### config.mk
export PLATFORM = ihp-sg13g2
export DESIGN_NAME = dram_tile_rd_seq_flat
export DESIGN_NICKNAME = d
export VERILOG_FILES = /design/src/rtl/dram_tile_rd_seq_if.sv /design/src/rtl/dram_tile_rd_seq.sv /design/src/flat_wrapper.sv
export SDC_FILE = /design/constraint.sdc
export NUM_CORES = 1
export LEC_CHECK = 0
export ABC_AREA = 1
export BUFFER_PORTS_ARGS = -buffer_cell sg13g2_buf_1
export CELL_PAD_IN_SITES_DETAIL_PLACEMENT = 1
export CELL_PAD_IN_SITES_GLOBAL_PLACEMENT = 1
export CORE_MARGIN = 20
export CORE_UTILIZATION = 41
export CTS_CLUSTER_DIAMETER = 120
export DETAILED_ROUTE_END_ITERATION = 7
export PLACE_DENSITY_LB_ADDON = 0.1
export RECOVER_POWER = 100
export SLEW_MARGIN = 20
export SYNTH_ARGS = -nofsm -noshare
export SYNTH_HDL_FRONTEND = slang
export SYNTH_SLANG_ARGS = --single-unit
### constraint.sdc
create_clock -name clk -period 3.35 [get_ports clk]
set_clock_uncertainty 0.05 [all_clocks]
set_input_delay 1.005 -clock clk [delete_from_list [all_inputs] [get_ports clk]]
set_output_delay 1.005 -clock clk [all_outputs]
set_load 0.005 [all_outputs]
### src/rtl/dram_tile_rd_seq_if.sv
`default_nettype none
// ============================================================================
//  Module      : dram_tile_rd_seq_if
//  Description : Command and DRAM front-end master-port signals for the
//                tile read sequencer. The master modport is the sequencer's
//                view; the slave modport is the command source / FIFO side.
//  Revision    : 1.0 - initial release
// ============================================================================
interface dram_tile_rd_seq_if #(
  parameter int ADDR_W = 27,
  parameter int CNT_W  = 16
);
  // command channel
  logic              cmd_valid;
  logic              cmd_ready;
  logic [ADDR_W-1:0] cmd_base;
  logic [CNT_W-1:0]  cmd_ntiles;
  logic [CNT_W-1:0]  cmd_tile_words;
  logic [ADDR_W-1:0] cmd_stride;

  // DRAM front-end master port
  logic              ready;
  logic              rdreq;
  logic [ADDR_W-1:0] address;
  logic              info_valid;
  logic              info_new_tile_k;
  logic              q_valid;

  modport master (
    input  cmd_valid, cmd_base, cmd_ntiles, cmd_tile_words, cmd_stride,
    input  ready, q_valid,
    output cmd_ready, rdreq, address, info_valid, info_new_tile_k
  );

  modport slave (
    output cmd_valid, cmd_base, cmd_ntiles, cmd_tile_words, cmd_stride,
    output ready, q_valid,
    input  cmd_ready, rdreq, address, info_valid, info_new_tile_k
  );
endinterface
`default_nettype wire

### src/rtl/dram_tile_rd_seq.sv
`default_nettype none
// ============================================================================
//  Module      : dram_tile_rd_seq
//  Description : Walks one tile-read command word by word and issues DRAM
//                read requests into the front-end FIFO master port, tagging
//                the first word of each tile. Returned words free credits so
//                no more than CREDITS reads are ever in flight.
//  Options     : DRAM_RD_SEQ_PERF_EN adds stall_cycles / credit_stalls
//                saturating performance counters.
//  Revision    : 1.0 - initial release
// ============================================================================
module dram_tile_rd_seq #(
  parameter int ADDR_W  = 27,
  parameter int CNT_W   = 16,
  parameter int CREDITS = 32
) (
  input  logic                clk,
  input  logic                reset,
  dram_tile_rd_seq_if.master  seq_if,
  output logic                busy,
  output logic                done,
  output logic                err_underflow
`ifdef DRAM_RD_SEQ_PERF_EN
  ,
  output logic [31:0]         stall_cycles,
  output logic [31:0]         credit_stalls
`endif
);

  localparam int                 c_OUT_W   = $clog2(CREDITS + 1);
  localparam logic [c_OUT_W-1:0] c_CREDITS = c_OUT_W'(CREDITS);
  localparam logic [c_OUT_W-1:0] c_OUT_ONE = c_OUT_W'(1);
  localparam logic [CNT_W-1:0]   c_CNT_ONE = CNT_W'(1);

  typedef enum logic [1:0] {
    ST_IDLE  = 2'd0,
    ST_RUN   = 2'd1,
    ST_DRAIN = 2'd2,
    ST_DONE  = 2'd3
  } state_t;

  state_t              r_state;
  state_t              w_state_nxt;

  logic [ADDR_W-1:0]   r_tile_addr;
  logic [ADDR_W-1:0]   r_stride;
  logic [CNT_W-1:0]    r_ntiles;
  logic [CNT_W-1:0]    r_tile_words;
  logic [CNT_W-1:0]    r_tile;
  logic [CNT_W-1:0]    r_word;
  logic [c_OUT_W-1:0]  r_outstanding;
  logic                r_err;

  logic                w_accept;
  logic                w_rdreq;
  logic                w_credit_ok;
  logic                w_last_word;
  logic                w_last_tile;

  assign w_credit_ok = (r_outstanding < c_CREDITS);
  assign w_last_word = (r_word == (r_tile_words - c_CNT_ONE));
  assign w_last_tile = (r_tile == (r_ntiles - c_CNT_ONE));

  // Next-state and handshake decode; issue depends only on registered state
  // plus the live ready, so a stalled request holds nothing.
  always_comb begin
    w_state_nxt = r_state;
    w_accept    = 1'b0;
    w_rdreq     = 1'b0;
    case (r_state)
      ST_IDLE: begin
        w_accept = seq_if.cmd_valid;
        if (w_accept) begin
          w_state_nxt = (seq_if.cmd_ntiles != '0) ? ST_RUN : ST_DRAIN;
        end
      end
      ST_RUN: begin
        w_rdreq = seq_if.ready & w_credit_ok;
        if (w_rdreq && w_last_word && w_last_tile) begin
          w_state_nxt = ST_DRAIN;
        end
      end
      ST_DRAIN: begin
        if (r_outstanding == '0) begin
          w_state_nxt = ST_DONE;
        end
      end
      ST_DONE: begin
        w_state_nxt = ST_IDLE;
      end
      default: begin
        w_state_nxt = ST_IDLE;
      end
    endcase
  end

  // State register.
  always_ff @(posedge clk or posedge reset) begin
    if (reset) begin
      r_state <= ST_IDLE;
    end else begin
      r_state <= w_state_nxt;
    end
  end

  // Command latch and tile/word walk; address wraps modulo 2^ADDR_W.
  always_ff @(posedge clk or posedge reset) begin
    if (reset) begin
      r_tile_addr  <= '0;
      r_stride     <= '0;
      r_ntiles     <= '0;
      r_tile_words <= '0;
      r_tile       <= '0;
      r_word       <= '0;
    end else if (w_accept) begin
      r_tile_addr  <= seq_if.cmd_base;
      r_stride     <= seq_if.cmd_stride;
      r_ntiles     <= seq_if.cmd_ntiles;
      r_tile_words <= (seq_if.cmd_tile_words == '0) ? c_CNT_ONE : seq_if.cmd_tile_words;
      r_tile       <= '0;
      r_word       <= '0;
    end else if (w_rdreq) begin
      if (w_last_word) begin
        r_word      <= '0;
        r_tile      <= r_tile + c_CNT_ONE;
        r_tile_addr <= r_tile_addr + r_stride;
      end else begin
        r_word      <= r_word + c_CNT_ONE;
      end
    end
  end

  // In-flight read count; a return with nothing in flight is flagged sticky.
  always_ff @(posedge clk or posedge reset) begin
    if (reset) begin
      r_outstanding <= '0;
      r_err         <= 1'b0;
    end else begin
      if (w_rdreq && !seq_if.q_valid) begin
        r_outstanding <= r_outstanding + c_OUT_ONE;
      end else if (!w_rdreq && seq_if.q_valid) begin
        if (r_outstanding == '0) begin
          r_err <= 1'b1;
        end else begin
          r_outstanding <= r_outstanding - c_OUT_ONE;
        end
      end
    end
  end

`ifdef DRAM_RD_SEQ_PERF_EN
  logic [31:0] r_stall_cycles;
  logic [31:0] r_credit_stalls;

  // Saturating stall counters, restarted for every accepted command.
  always_ff @(posedge clk or posedge reset) begin
    if (reset) begin
      r_stall_cycles  <= '0;
      r_credit_stalls <= '0;
    end else if (w_accept) begin
      r_stall_cycles  <= '0;
      r_credit_stalls <= '0;
    end else if (r_state == ST_RUN) begin
      if (!w_rdreq && (r_stall_cycles != 32'hFFFF_FFFF)) begin
        r_stall_cycles <= r_stall_cycles + 32'd1;
      end
      if (seq_if.ready && !w_credit_ok && (r_credit_stalls != 32'hFFFF_FFFF)) begin
        r_credit_stalls <= r_credit_stalls + 32'd1;
      end
    end
  end

  assign stall_cycles  = r_stall_cycles;
  assign credit_stalls = r_credit_stalls;
`endif

  assign seq_if.cmd_ready       = (r_state == ST_IDLE);
  assign seq_if.rdreq           = w_rdreq;
  assign seq_if.info_valid      = w_rdreq;
  assign seq_if.info_new_tile_k = w_rdreq & (r_word == '0);
  assign seq_if.address         = r_tile_addr + ADDR_W'(r_word);

  assign busy          = (r_state != ST_IDLE);
  assign done          = (r_state == ST_DONE);
  assign err_underflow = r_err;

endmodule
`default_nettype wire

### src/flat_wrapper.sv
// flat-port wrapper written by rule: the top's interface ports become plain ports
module dram_tile_rd_seq_flat 
#(
  parameter int ADDR_W  = 27,
  parameter int CNT_W   = 16,
  parameter int CREDITS = 32
)
  (clk, reset, busy, done, err_underflow, seq_if_cmd_valid, seq_if_cmd_base, seq_if_cmd_ntiles, seq_if_cmd_tile_words, seq_if_cmd_stride, seq_if_ready, seq_if_q_valid, seq_if_cmd_ready, seq_if_rdreq, seq_if_address, seq_if_info_valid, seq_if_info_new_tile_k);
  dram_tile_rd_seq_if #(.ADDR_W(ADDR_W), .CNT_W(CNT_W)) seq_if_i ();
  input  logic clk;
  input  logic reset;
  output logic busy;
  output logic done;
  output logic err_underflow;
  input wire logic [$bits(seq_if_i.cmd_valid)-1:0] seq_if_cmd_valid;
  input wire logic [$bits(seq_if_i.cmd_base)-1:0] seq_if_cmd_base;
  input wire logic [$bits(seq_if_i.cmd_ntiles)-1:0] seq_if_cmd_ntiles;
  input wire logic [$bits(seq_if_i.cmd_tile_words)-1:0] seq_if_cmd_tile_words;
  input wire logic [$bits(seq_if_i.cmd_stride)-1:0] seq_if_cmd_stride;
  input wire logic [$bits(seq_if_i.ready)-1:0] seq_if_ready;
  input wire logic [$bits(seq_if_i.q_valid)-1:0] seq_if_q_valid;
  output wire logic [$bits(seq_if_i.cmd_ready)-1:0] seq_if_cmd_ready;
  output wire logic [$bits(seq_if_i.rdreq)-1:0] seq_if_rdreq;
  output wire logic [$bits(seq_if_i.address)-1:0] seq_if_address;
  output wire logic [$bits(seq_if_i.info_valid)-1:0] seq_if_info_valid;
  output wire logic [$bits(seq_if_i.info_new_tile_k)-1:0] seq_if_info_new_tile_k;
  assign seq_if_i.cmd_valid = seq_if_cmd_valid;
  assign seq_if_i.cmd_base = seq_if_cmd_base;
  assign seq_if_i.cmd_ntiles = seq_if_cmd_ntiles;
  assign seq_if_i.cmd_tile_words = seq_if_cmd_tile_words;
  assign seq_if_i.cmd_stride = seq_if_cmd_stride;
  assign seq_if_i.ready = seq_if_ready;
  assign seq_if_i.q_valid = seq_if_q_valid;
  assign seq_if_cmd_ready = seq_if_i.cmd_ready;
  assign seq_if_rdreq = seq_if_i.rdreq;
  assign seq_if_address = seq_if_i.address;
  assign seq_if_info_valid = seq_if_i.info_valid;
  assign seq_if_info_new_tile_k = seq_if_i.info_new_tile_k;
  dram_tile_rd_seq #(.ADDR_W(ADDR_W), .CNT_W(CNT_W), .CREDITS(CREDITS)) u_core (.clk(clk), .reset(reset), .seq_if(seq_if_i), .busy(busy), .done(done), .err_underflow(err_underflow));
endmodule
==> flow_metrics.tcl, run 1 <==
set metrics [dict create \
    cellLeakagePower_nw 1110 \
    cp_max_fo 4 \
    pin_count 125 \
    die_height_um 233 \
    setup_viol 9 \
    setup-tns-final_ns -1.45 \
    ys.flop_type "dfrbpq_1" \
    synth_nets 1197 \
    crit_required_ns 2.29 \
    nWellTaps 0 \
    cts_tree "built" \
    holdCritPathClass "flop to flop" \
    floorplan.initialDensity 0.419 \
    die_area_um2 54200 \
    final_cells 1335 \
    htree_levels 5 \
    row_count 50 \
    routabilityCongestion 0.526 \
    cts_buffer_depth 3 \
    grt_overflow 0 \
    power.total_mw 8.12 \
    hold_violations 0 \
    ys_ff_latch 127 \
    drv_fanout 1 \
    failed_checks "fanout limit, setup timing" \
    final_cell_mix "buf_1 (201), nand2_1 (189), inv_1 (136), dfrbpq_1 (125), nor2_1 (86)" \
    period_needed_ns 3.58 \
    switchingPower_mw 2.54 \
    final_common_cell "buf_1" \
    ys_seq_area_frac 0.408 \
    synth_top_cell_area_share 0.408 \
    clk_latency_ns 0.37 \
    rsz0062_at_grt "yes" \
    synthCells 1106 \
    timing.slew.headroom 0.870 \
    clock-sinks 127 \
    syn_area_um2 15200 \
    intPower_mw 5.58 \
    synth_cell_type_count 34 \
    irDropWorstVdd_mv 9.66 \
    grt_max_degree 17 \
    grt_usage 0.0851 \
    timing.final.crit_share 1.07 \
    synth_top_area_cell "dfrbpq_1" \
    grt_pass1_vias 8385 \
    switching_share 0.313 \
    drtAntennaViolNets 0 \
    grt_pass1_wl_um 54300 \
    tightest_slew_ns 0.326 \
    die_w_um 233 \
    root_buffer "buf_8" \
    p_per_area_nw_per_um2 449 \
    fillers 2616 \
    startpoint_type "flop" \
    arrival_ns 2.53 \
    p_seq_frac 0.402 \
    antenna_found_initial 0 \
    vias 7656 \
    drv_slew 0 \
    critical_path.cell_chain "xnor2_1 > nor2_1 > nor2b_1 > a21o_1 > a21oi_2 > nand2_2 > nand3_1 > nand3_1 > nand2_2 > nand3_1 > a21oi_2 > nand4_1 > nand2_1 > nand2_2 > nand2_2 > nand4_1 > buf_4 > nor3_2 > nand2_2 > nor2_2 > nand3_1 > nand2_1 > buf_2" \
    slowest_delay_ns 0.18 \
    drcViolationCount 0 \
    wl_per_cell_um 25.4 \
    core_um2 36400 \
    worst_setup_path_end_kind "primary output" \
    p_clk_frac 0.246 \
    yosys_warnings 1 \
    drv_cap 0 \
    drtPass1Iterations 4 \
    cts_buffers 49 \
    fin_nets 1427 \
    path_class "flop to primary output" \
    hpwl_um 27100 \
    post_drt_via_cell_ratio 5.73 \
    setup_slack_ns -0.233 \
    outcome "complete, but fails checks" \
    synth_area_leaders "dfrbpq_1 (41%), nand2_1 (9.3%), xnor2_1 (7.4%)" \
    drtIter0Drc 270 \
    max_freq_ghz 0.279 \
    dp_cells 1258 \
    crit_path_top_delay_cell "dfrbpq_2" \
    crit_top_cell "nand2_2" \
    portBuffers 124 \
    reg2reg_slack_ns 0.42 \
    path_clk_slew_ns 0.02 \
    layout-drive-gt1-share 0.0936 \
    diodes 0 \
    wl_um 33900 \
    syn_to_final_growth_pct 18.8 \
    p_comb_frac 0.353 \
    syn_avg_cell_area_um2 13.8 \
]
[area by class of cell]
type | instances | area, µm² | share of cell area
clock inverter | 1 | 5.44 | 0.000301
multi-input combinational | 800 | 7940 | 0.439
timing repair buffer | 221 | 1670 | 0.0925
clock buffer | 49 | 1500 | 0.0831
inverter | 137 | 753 | 0.0416
sequential | 127 | 6230 | 0.344
[worst paths after layout]
| path | cells after the start | start | endpoint |
|---|---|---|---|
| setup / recovery | 23 | u_core.r_word[1] | seq_if_address[25] |
| min in group asynchronous | 2 | reset | u_core.r_state[1] |
| hold / removal | 1 | u_core.err_underflow | u_core.err_underflow |
| setup reg to reg | 23 | u_core.r_tile_words[0] | u_core.r_word[6] |
| max in group asynchronous | 5 | reset | u_core.r_tile_addr[18] |
| hold reg to reg | 1 | u_core.err_underflow | u_core.err_underflow |
[registers in the layout, summed over array words and instances, names as in the netlist]
register	count
u_core.err_underflow	1
u_core.r_outstanding	6
u_core.r_tile_addr	27
u_core.r_stride	27
u_core.r_tile_words	16
u_core.r_word	16
u_core.r_tile	16
u_core.r_state	2
u_core.r_ntiles	16
[power groups by stage]
| stage | sequential [mW] | clock, mW | combinational [mW] |
|---|---|---|---|
| 5_1_grt | 3.33 | 2.10 | 3.27 |
| 2_1_floorplan | 3.14 | 0 | 2.18 |
| 3_5_place_dp | 3.29 | 0 | 2.80 |
| 3_3_place_gp | 3.27 | 0 | 2.75 |
| 6_report | 3.26 | 1.99 | 2.86 |
| 4_1_cts | 3.27 | 2.02 | 2.88 |
[routing by layer]
layer,GRT usage,vias to the layer above,routed length [µm]
Metal5,0,-,0
Metal4,0.000724,0,558
Metal3,0.139,68,15200
Metal2,0.209,3434,18200
Metal1,-,4154,-
[synth_stat cells (18+ instances only)]
library cell and count:
dfrbpq_1 127, nand4_1 19, nand3_1 54, inv_1 135
mux2_1 39, nor2_2 18, xnor2_1 78, nor2_1 86
nor3_1 26, buf_1 32, nor2b_1 33, nand2_1 195
o21ai_1 80, a21oi_1 62
[metrics by stage]
step                setup WS [ns]  utilization  hold WS [ns]  area, µm²
global placement           0.0316        0.448         0.222      16300
finish                     -0.233        0.498         0.228      18100
CTS                        -0.243        0.497         0.234      18100
detailed placement        -0.0307        0.448         0.228      16300
floorplan                   0.374            -         0.214      15200
global route               -0.505        0.498         0.250      18100
[cells by family (layout without fill, tap and decap cells)]
kind of cell | count (synthesis) | after routing | synth area share
simple gates | 500 | 500 | 0.278
buf+inv | 179 | 408 | 0.0728
compound gates | 168 | 168 | 0.106
flops | 127 | 127 | 0.408
xor+xnor | 93 | 93 | 0.0886
mux | 39 | 39 | 0.0464
[worst max-delay path: cells and delay by family (launching register included)]
kind,cells,cell delay (ns)
xor gates and xnor gates,1,0.10
DFF,1,0.18
AOI/OAI and AO/OA,3,0.31
and+or+nand+nor,17,1.36
buffers and inverters,2,0.19
[repair_timing]
item                                    in CTS  in global routing
hold buffers                                 0                  0
endpoints found under the setup margin      10                 15
pin swaps                                    8                  6
setup buffers                               30                  9
resized for setup                           12                 21
Note: power is estimated with default switching activity, not from simulation.
==> run 2, diff against run 1 <==
CORE_UTILIZATION = 49   (was 41)
clock period = 4.6 ns   (was 3.35 ns; I/O delays follow)
==> run 2 against run 1 <==
The run ends with fanout limit unresolved. Non-clock buffer count is 39 lower. Cell count down 2.9%. Die area is 14% lower. Hold slack better by 0.00058 ns. Highest routed layer unchanged. Critical endpoint unchanged. Critical path depth is 1 lower. Sequential cell count unchanged. Core utilization is 9.1 points higher. Setup slack better by 0.67 ns. Combinational power is 29% lower. Total power decreased by 28%. First-iteration DRC count is 0.74% higher.
==> flow_metrics.tcl, run 2 (same netlist as run 1, synthesis figures left out) <==
set metrics [dict create \
    post_drt_via_cell_ratio 5.91 \
    timing.rr.end "u_core.r_tile_addr[16]" \
    startpoint_type "flop" \
    pin_count 125 \
    routabilityCongestion 0.543 \
    hold_depth 1 \
    cellLeakagePower_nw 734 \
    failed_checks "fanout limit" \
    floorplan.initialDensity 0.509 \
    critical_path.cell_chain "nand2_1 > nor2_1 > nor2b_1 > a21o_1 > a21oi_2 > nand2_1 > nand3_1 > nand3_1 > nand2_1 > nand3_1 > a21oi_2 > nand4_1 > nand2_1 > nand2_1 > nand2_1 > nand4_1 > buf_4 > nor4_1 > nand3_1 > nand2_1 > nand2_1 > buf_1" \
    clk_latency_ns 0.37 \
    outcome "complete, but fails checks" \
    fin_nets 1388 \
    period_needed_ns 4.17 \
    grt_pass1_vias 8239 \
    wl_metal4_um 473 \
    grt_max_degree 17 \
    top_layer "Metal4" \
    setup_slack_ns 0.433 \
    clock-sinks 127 \
    portBuffers 124 \
    die_area_um2 46800 \
    vias 7654 \
    timing.final.crit_share 0.906 \
    crit_top_cell "nand2_1" \
    setup_viol 0 \
    final_cells 1296 \
    crit_required_ns 3.17 \
    cts_resized 0 \
    p_per_area_nw_per_um2 332 \
    path_clk_slew_ns 0.02 \
    setup-tns-final_ns 0 \
    irDropWorstVdd_mv 5.13 \
    place_area_um2 16200 \
    final_design_area_no_fill_um2 17600 \
    grt_usage 0.0963 \
    hold_slack_ns 0.229 \
    drv_fanout 1 \
    drv_cap 0 \
    holdCritPathClass "flop to flop" \
    worst_setup_path_end_kind "primary output" \
    rsz0062_at_grt "no" \
    row_count 45 \
    core_um2 30000 \
    nWellTaps 0 \
    die_height_um 216 \
    cts_buffer_depth 3 \
    drtIter0Drc 272 \
    wl_metal2_um 18600 \
    diodes 0 \
    max_freq_ghz 0.240 \
    hpwl_um 26900 \
    wl_metal3_um 14500 \
    rr_worst_depth 25 \
    crit_path_top_delay_cell "nor4_1" \
    drtAntennaViolNets 0 \
    cts_buffers 49 \
    cts_tree "built" \
    grt_overflow 0 \
    path_class "flop to primary output" \
    drtPass1Iterations 4 \
    drv_slew 0 \
    grt_pass1_wl_um 53400 \
    dp_cells 1244 \
    arrival_ns 2.74 \
    reg2reg_slack_ns 1.04 \
    crit_buf_inv 2 \
    htree_levels 5 \
    wl_per_cell_um 25.9 \
    final_common_cell "nand2_1" \
    root_buffer "buf_8" \
    top_regs "u_core.r_stride: 27 flops, u_core.r_tile_addr: 27 flops" \
    drcViolationCount 0 \
    final_cell_mix "nand2_1 (198), buf_1 (181), inv_1 (138), dfrbpq_1 (127), nor2_1 (93)" \
    timing.slew.headroom 0.856 \
    detailedPlace.worstSlack_ns 0.635 \
    timing.rr.start "u_core.r_tile_words[1]" \
    cp.depth 22 \
    holdCritStartpoint "u_core.err_underflow" \
    hold_violations 0 \
    wl_um 33600 \
    crit_family "simple AND/OR/NAND/NOR gates" \
    layout-drive-gt1-share 0.0617 \
    cp_max_fo 5 \
    die_w_um 216 \
    antenna_found_initial 0 \
    tightest_slew_ns 0.361 \
    whs_endpoint "u_core.err_underflow" \
    syn_to_final_growth_pct 15.7 \
    slowest_delay_ns 0.29 \
]
## run 2: cell types whose count changed in the layout (fill, tap and decap cells not counted), moves of 3 or more
cell,delta
nand2_2,-9
nor3_1,+3
nor2_2,-7
buf_1,-20
nand2_1,+9
nor2_1,+7
buf_2,-17
nor3_2,-3
## run 2: layout make-up
| class | instances | area [µm²] |
|---|---|---|
| Inverter | 137 | 746 |
| Multi-Input combinational cell | 800 | 7830 |
| Clock inverter | 1 | 5.44 |
| Fill cell | 2125 | 12300 |
| Timing Repair Buffer | 182 | 1330 |
| Clock buffer | 49 | 1500 |
| Sequential cell | 127 | 6220 |
## run 2: per-layer routing
layer   vias up  track usage
Metal5        -            0
Metal4        0      0.00140
Metal3       78        0.151
Metal2     3494        0.242
Metal1     4082            -
## run 2: worst max-delay path by stage
stage                           from                    to
4_1_cts        u_core.r_tile_addr[0]    seq_if_address[25]
3_5_place_dp   u_core.r_tile_addr[0]    seq_if_address[26]
3_3_place_gp   u_core.r_tile_addr[0]    seq_if_address[24]
5_1_grt        u_core.r_tile_addr[0]    seq_if_address[25]
2_1_floorplan                  reset  u_core.err_underflow
6_report       u_core.r_tile_addr[0]    seq_if_address[25]
## run 2: metrics by stage
step / util / total power [mW]
floorplan: - / 3.88
global placement: 0.540 / 4.35
detailed placement: 0.540 / 4.42
CTS: 0.591 / 5.90
global route: 0.589 / 6.24
finish: 0.589 / 5.86
## run 2: where the power goes
part,switching (mW),internal (mW)
clock,0.418,1.03
sequential,0.276,2.11
combinational,1.15,0.877
## run 2: timing repair
item | 4_1_cts | 5_1_grt
setup endpoints to repair | 0 | 4
setup buffers | 0 | 2
hold buffers | 0 | 0
==> run 3, diff against run 2 <==
RECOVER_POWER = not set   (was 100)
==> run 3 against run 2 <==
The flow still finishes with violations (fanout limit). Global-route usage did not move. Non-clock buffer count did not move. First-iteration DRC count fell by 9.2%. Final area rose by 0.47%. Sequential share of layout area fell by 0.17 points. Critical path type unchanged.
==> flow_metrics.tcl, run 3 (same netlist as run 1, synthesis figures left out) <==
set metrics [dict create \
    outcome "complete, but fails checks" \
    failed_checks "fanout limit" \
    cts_buffer_depth 3 \
    vias 7662 \
    worst_setup_path_end_kind "primary output" \
    grt_usage 0.0963 \
    pin_count 125 \
    diodes 0 \
    hpwl_um 26900 \
    intPower_mw 4.02 \
    layout-drive-gt1-share 0.0748 \
    timing.final.crit_share 0.909 \
    wl_per_cell_um 25.9 \
    routabilityCongestion 0.543 \
    startpoint_type "flop" \
    p_per_area_nw_per_um2 331 \
    max_freq_ghz 0.239 \
    arrival_ns 2.75 \
    p_comb_frac 0.346 \
    setup_viol 0 \
    crit_required_ns 3.17 \
    cts_buffers 49 \
    place_area_um2 16200 \
    period_needed_ns 4.18 \
    wl_metal2_um 18500 \
    wl_um 33500 \
    hold_violations 0 \
    p_clk_frac 0.247 \
    grt_pass1_vias 8239 \
    drtAntennaViolNets 0 \
    floorplan.initialDensity 0.509 \
    irDropWorstVdd_mv 5.13 \
    drv_cap 0 \
    clock-sinks 127 \
    dp_cells 1244 \
    hold_slack_ns 0.229 \
    path_class "flop to primary output" \
    syn_to_final_growth_pct 16.3 \
    drtPass1Iterations 4 \
    post_drt_via_cell_ratio 5.91 \
    grt_overflow 0 \
    root_buffer "buf_8" \
    clk_latency_ns 0.37 \
    setup_slack_ns 0.420 \
    final_cell_mix "nand2_1 (195), buf_1 (181), inv_1 (136), dfrbpq_1 (127), nor2_1 (86)" \
    drcViolationCount 0 \
    grt_pass1_wl_um 53400 \
    drtIter0Drc 247 \
    die_area_um2 46800 \
    multi_input_area_um2 7910 \
    rsz0062_at_grt "no" \
    p_seq_frac 0.408 \
    die_height_um 216 \
    setup-tns-final_ns 0 \
    portBuffers 124 \
    cts_tree "built" \
    fillers 2125 \
    regArea_um2 6220 \
    timing.slew.headroom 0.856 \
    path_clk_slew_ns 0.02 \
    drv_fanout 1 \
    antenna_found_initial 0 \
    cellLeakagePower_nw 728 \
    final_design_area_no_fill_um2 17700 \
    grt_max_degree 17 \
    final_cells 1296 \
    nWellTaps 0 \
    htree_levels 5 \
    drv_slew 0 \
    final_common_cell "nand2_1" \
    core_um2 30000 \
    switchingPower_mw 1.85 \
    row_count 45 \
    cp_max_fo 5 \
    detailedPlace.worstSlack_ns 0.635 \
    top_regs "u_core.r_stride: 27 flops, u_core.r_tile_addr: 27 flops" \
    fin_nets 1388 \
    holdCritPathClass "flop to flop" \
    wl_metal3_um 14500 \
    tightest_slew_ns 0.361 \
    power.total_mw 5.87 \
    cts_resized 0 \
    wl_metal4_um 511 \
    utilization 0.591 \
    switching_share 0.315 \
    die_w_um 216 \
]
[run 3: changes by cell type in the layout (fill, tap and decap cells not counted)]
cell,before,now
nand2_1,198,195
nor2_2,11,18
nor3_2,2,6
nor2_1,93,86
nor3_1,30,26
nor4_2,0,1
nand2_2,8,11
nor4_1,16,15
inv_4,0,1
inv_2,0,1
inv_1,138,136
[run 3: critical path: stages (launching register included)]
cell and delay [ns]:
dfrbpq_1 0.25, nand2_1 0.13, nor2_1 0.09, nor2b_1 0.06
a21o_1 0.14, a21oi_2 0.08, nand2_1 0.08, nand3_1 0.06
nand3_1 0.08, nand2_1 0.06, nand3_1 0.10, a21oi_2 0.11
nand4_1 0.10, nand2_1 0.08, nand2_1 0.06, nand2_1 0.06
nand4_1 0.10, buf_4 0.12, nor4_1 0.29, nand3_1 0.14
nand2_1 0.06, nand2_1 0.05, buf_1 0.07
[run 3: routing by layer]
layer   vias up  global-route usage  part of all wire
Metal1     4080                   -                 -
Metal2     3504               0.242              0.55
Metal3       76               0.151              0.43
Metal4        2             0.00140             0.015
Metal5        -                   0           0.00012
[run 3: power groups by stage]
stage          Sequential, mW  Clock, mW  Combinational, mW
5_1_grt                  2.45       1.51               2.29
6_report                 2.39       1.45               2.03
4_1_cts                  2.40       1.46               2.04
2_1_floorplan            2.30          0               1.59
3_5_place_dp             2.40          0               2.02
3_3_place_gp             2.39          0               1.96
[run 3: cell type report]
cell class	count	share of cell area
multi-input cells	800	0.446
flip-flops and latches	127	0.351
clock buffers	49	0.0849
repair buffers	182	0.0749
inverters	137	0.0425
clock inverters	1	0.000307
[run 3: path summary, 6_finish.rpt]
path / depth (start not counted) / slack [ns] / from / end
max: 22 / 0.42 / u_core.r_tile_addr[0] / seq_if_address[25]
min: 1 / 0.23 / u_core.err_underflow / u_core.err_underflow
max reg2reg: 25 / 1.48 / u_core.r_tile_words[1] / u_core.r_tile_addr[16]
min reg2reg: 1 / 0.23 / u_core.err_underflow / u_core.err_underflow
max in group asynchronous: 5 / 2.28 / reset / u_core.r_tile_addr[9]
min in group asynchronous: 2 / 1.39 / reset / u_core.r_outstanding[3]
[run 3: repair_timing]
action	CTS	global route
setup buffers	0	2
endpoints found under the setup margin	0	4
hold buffers	0	0
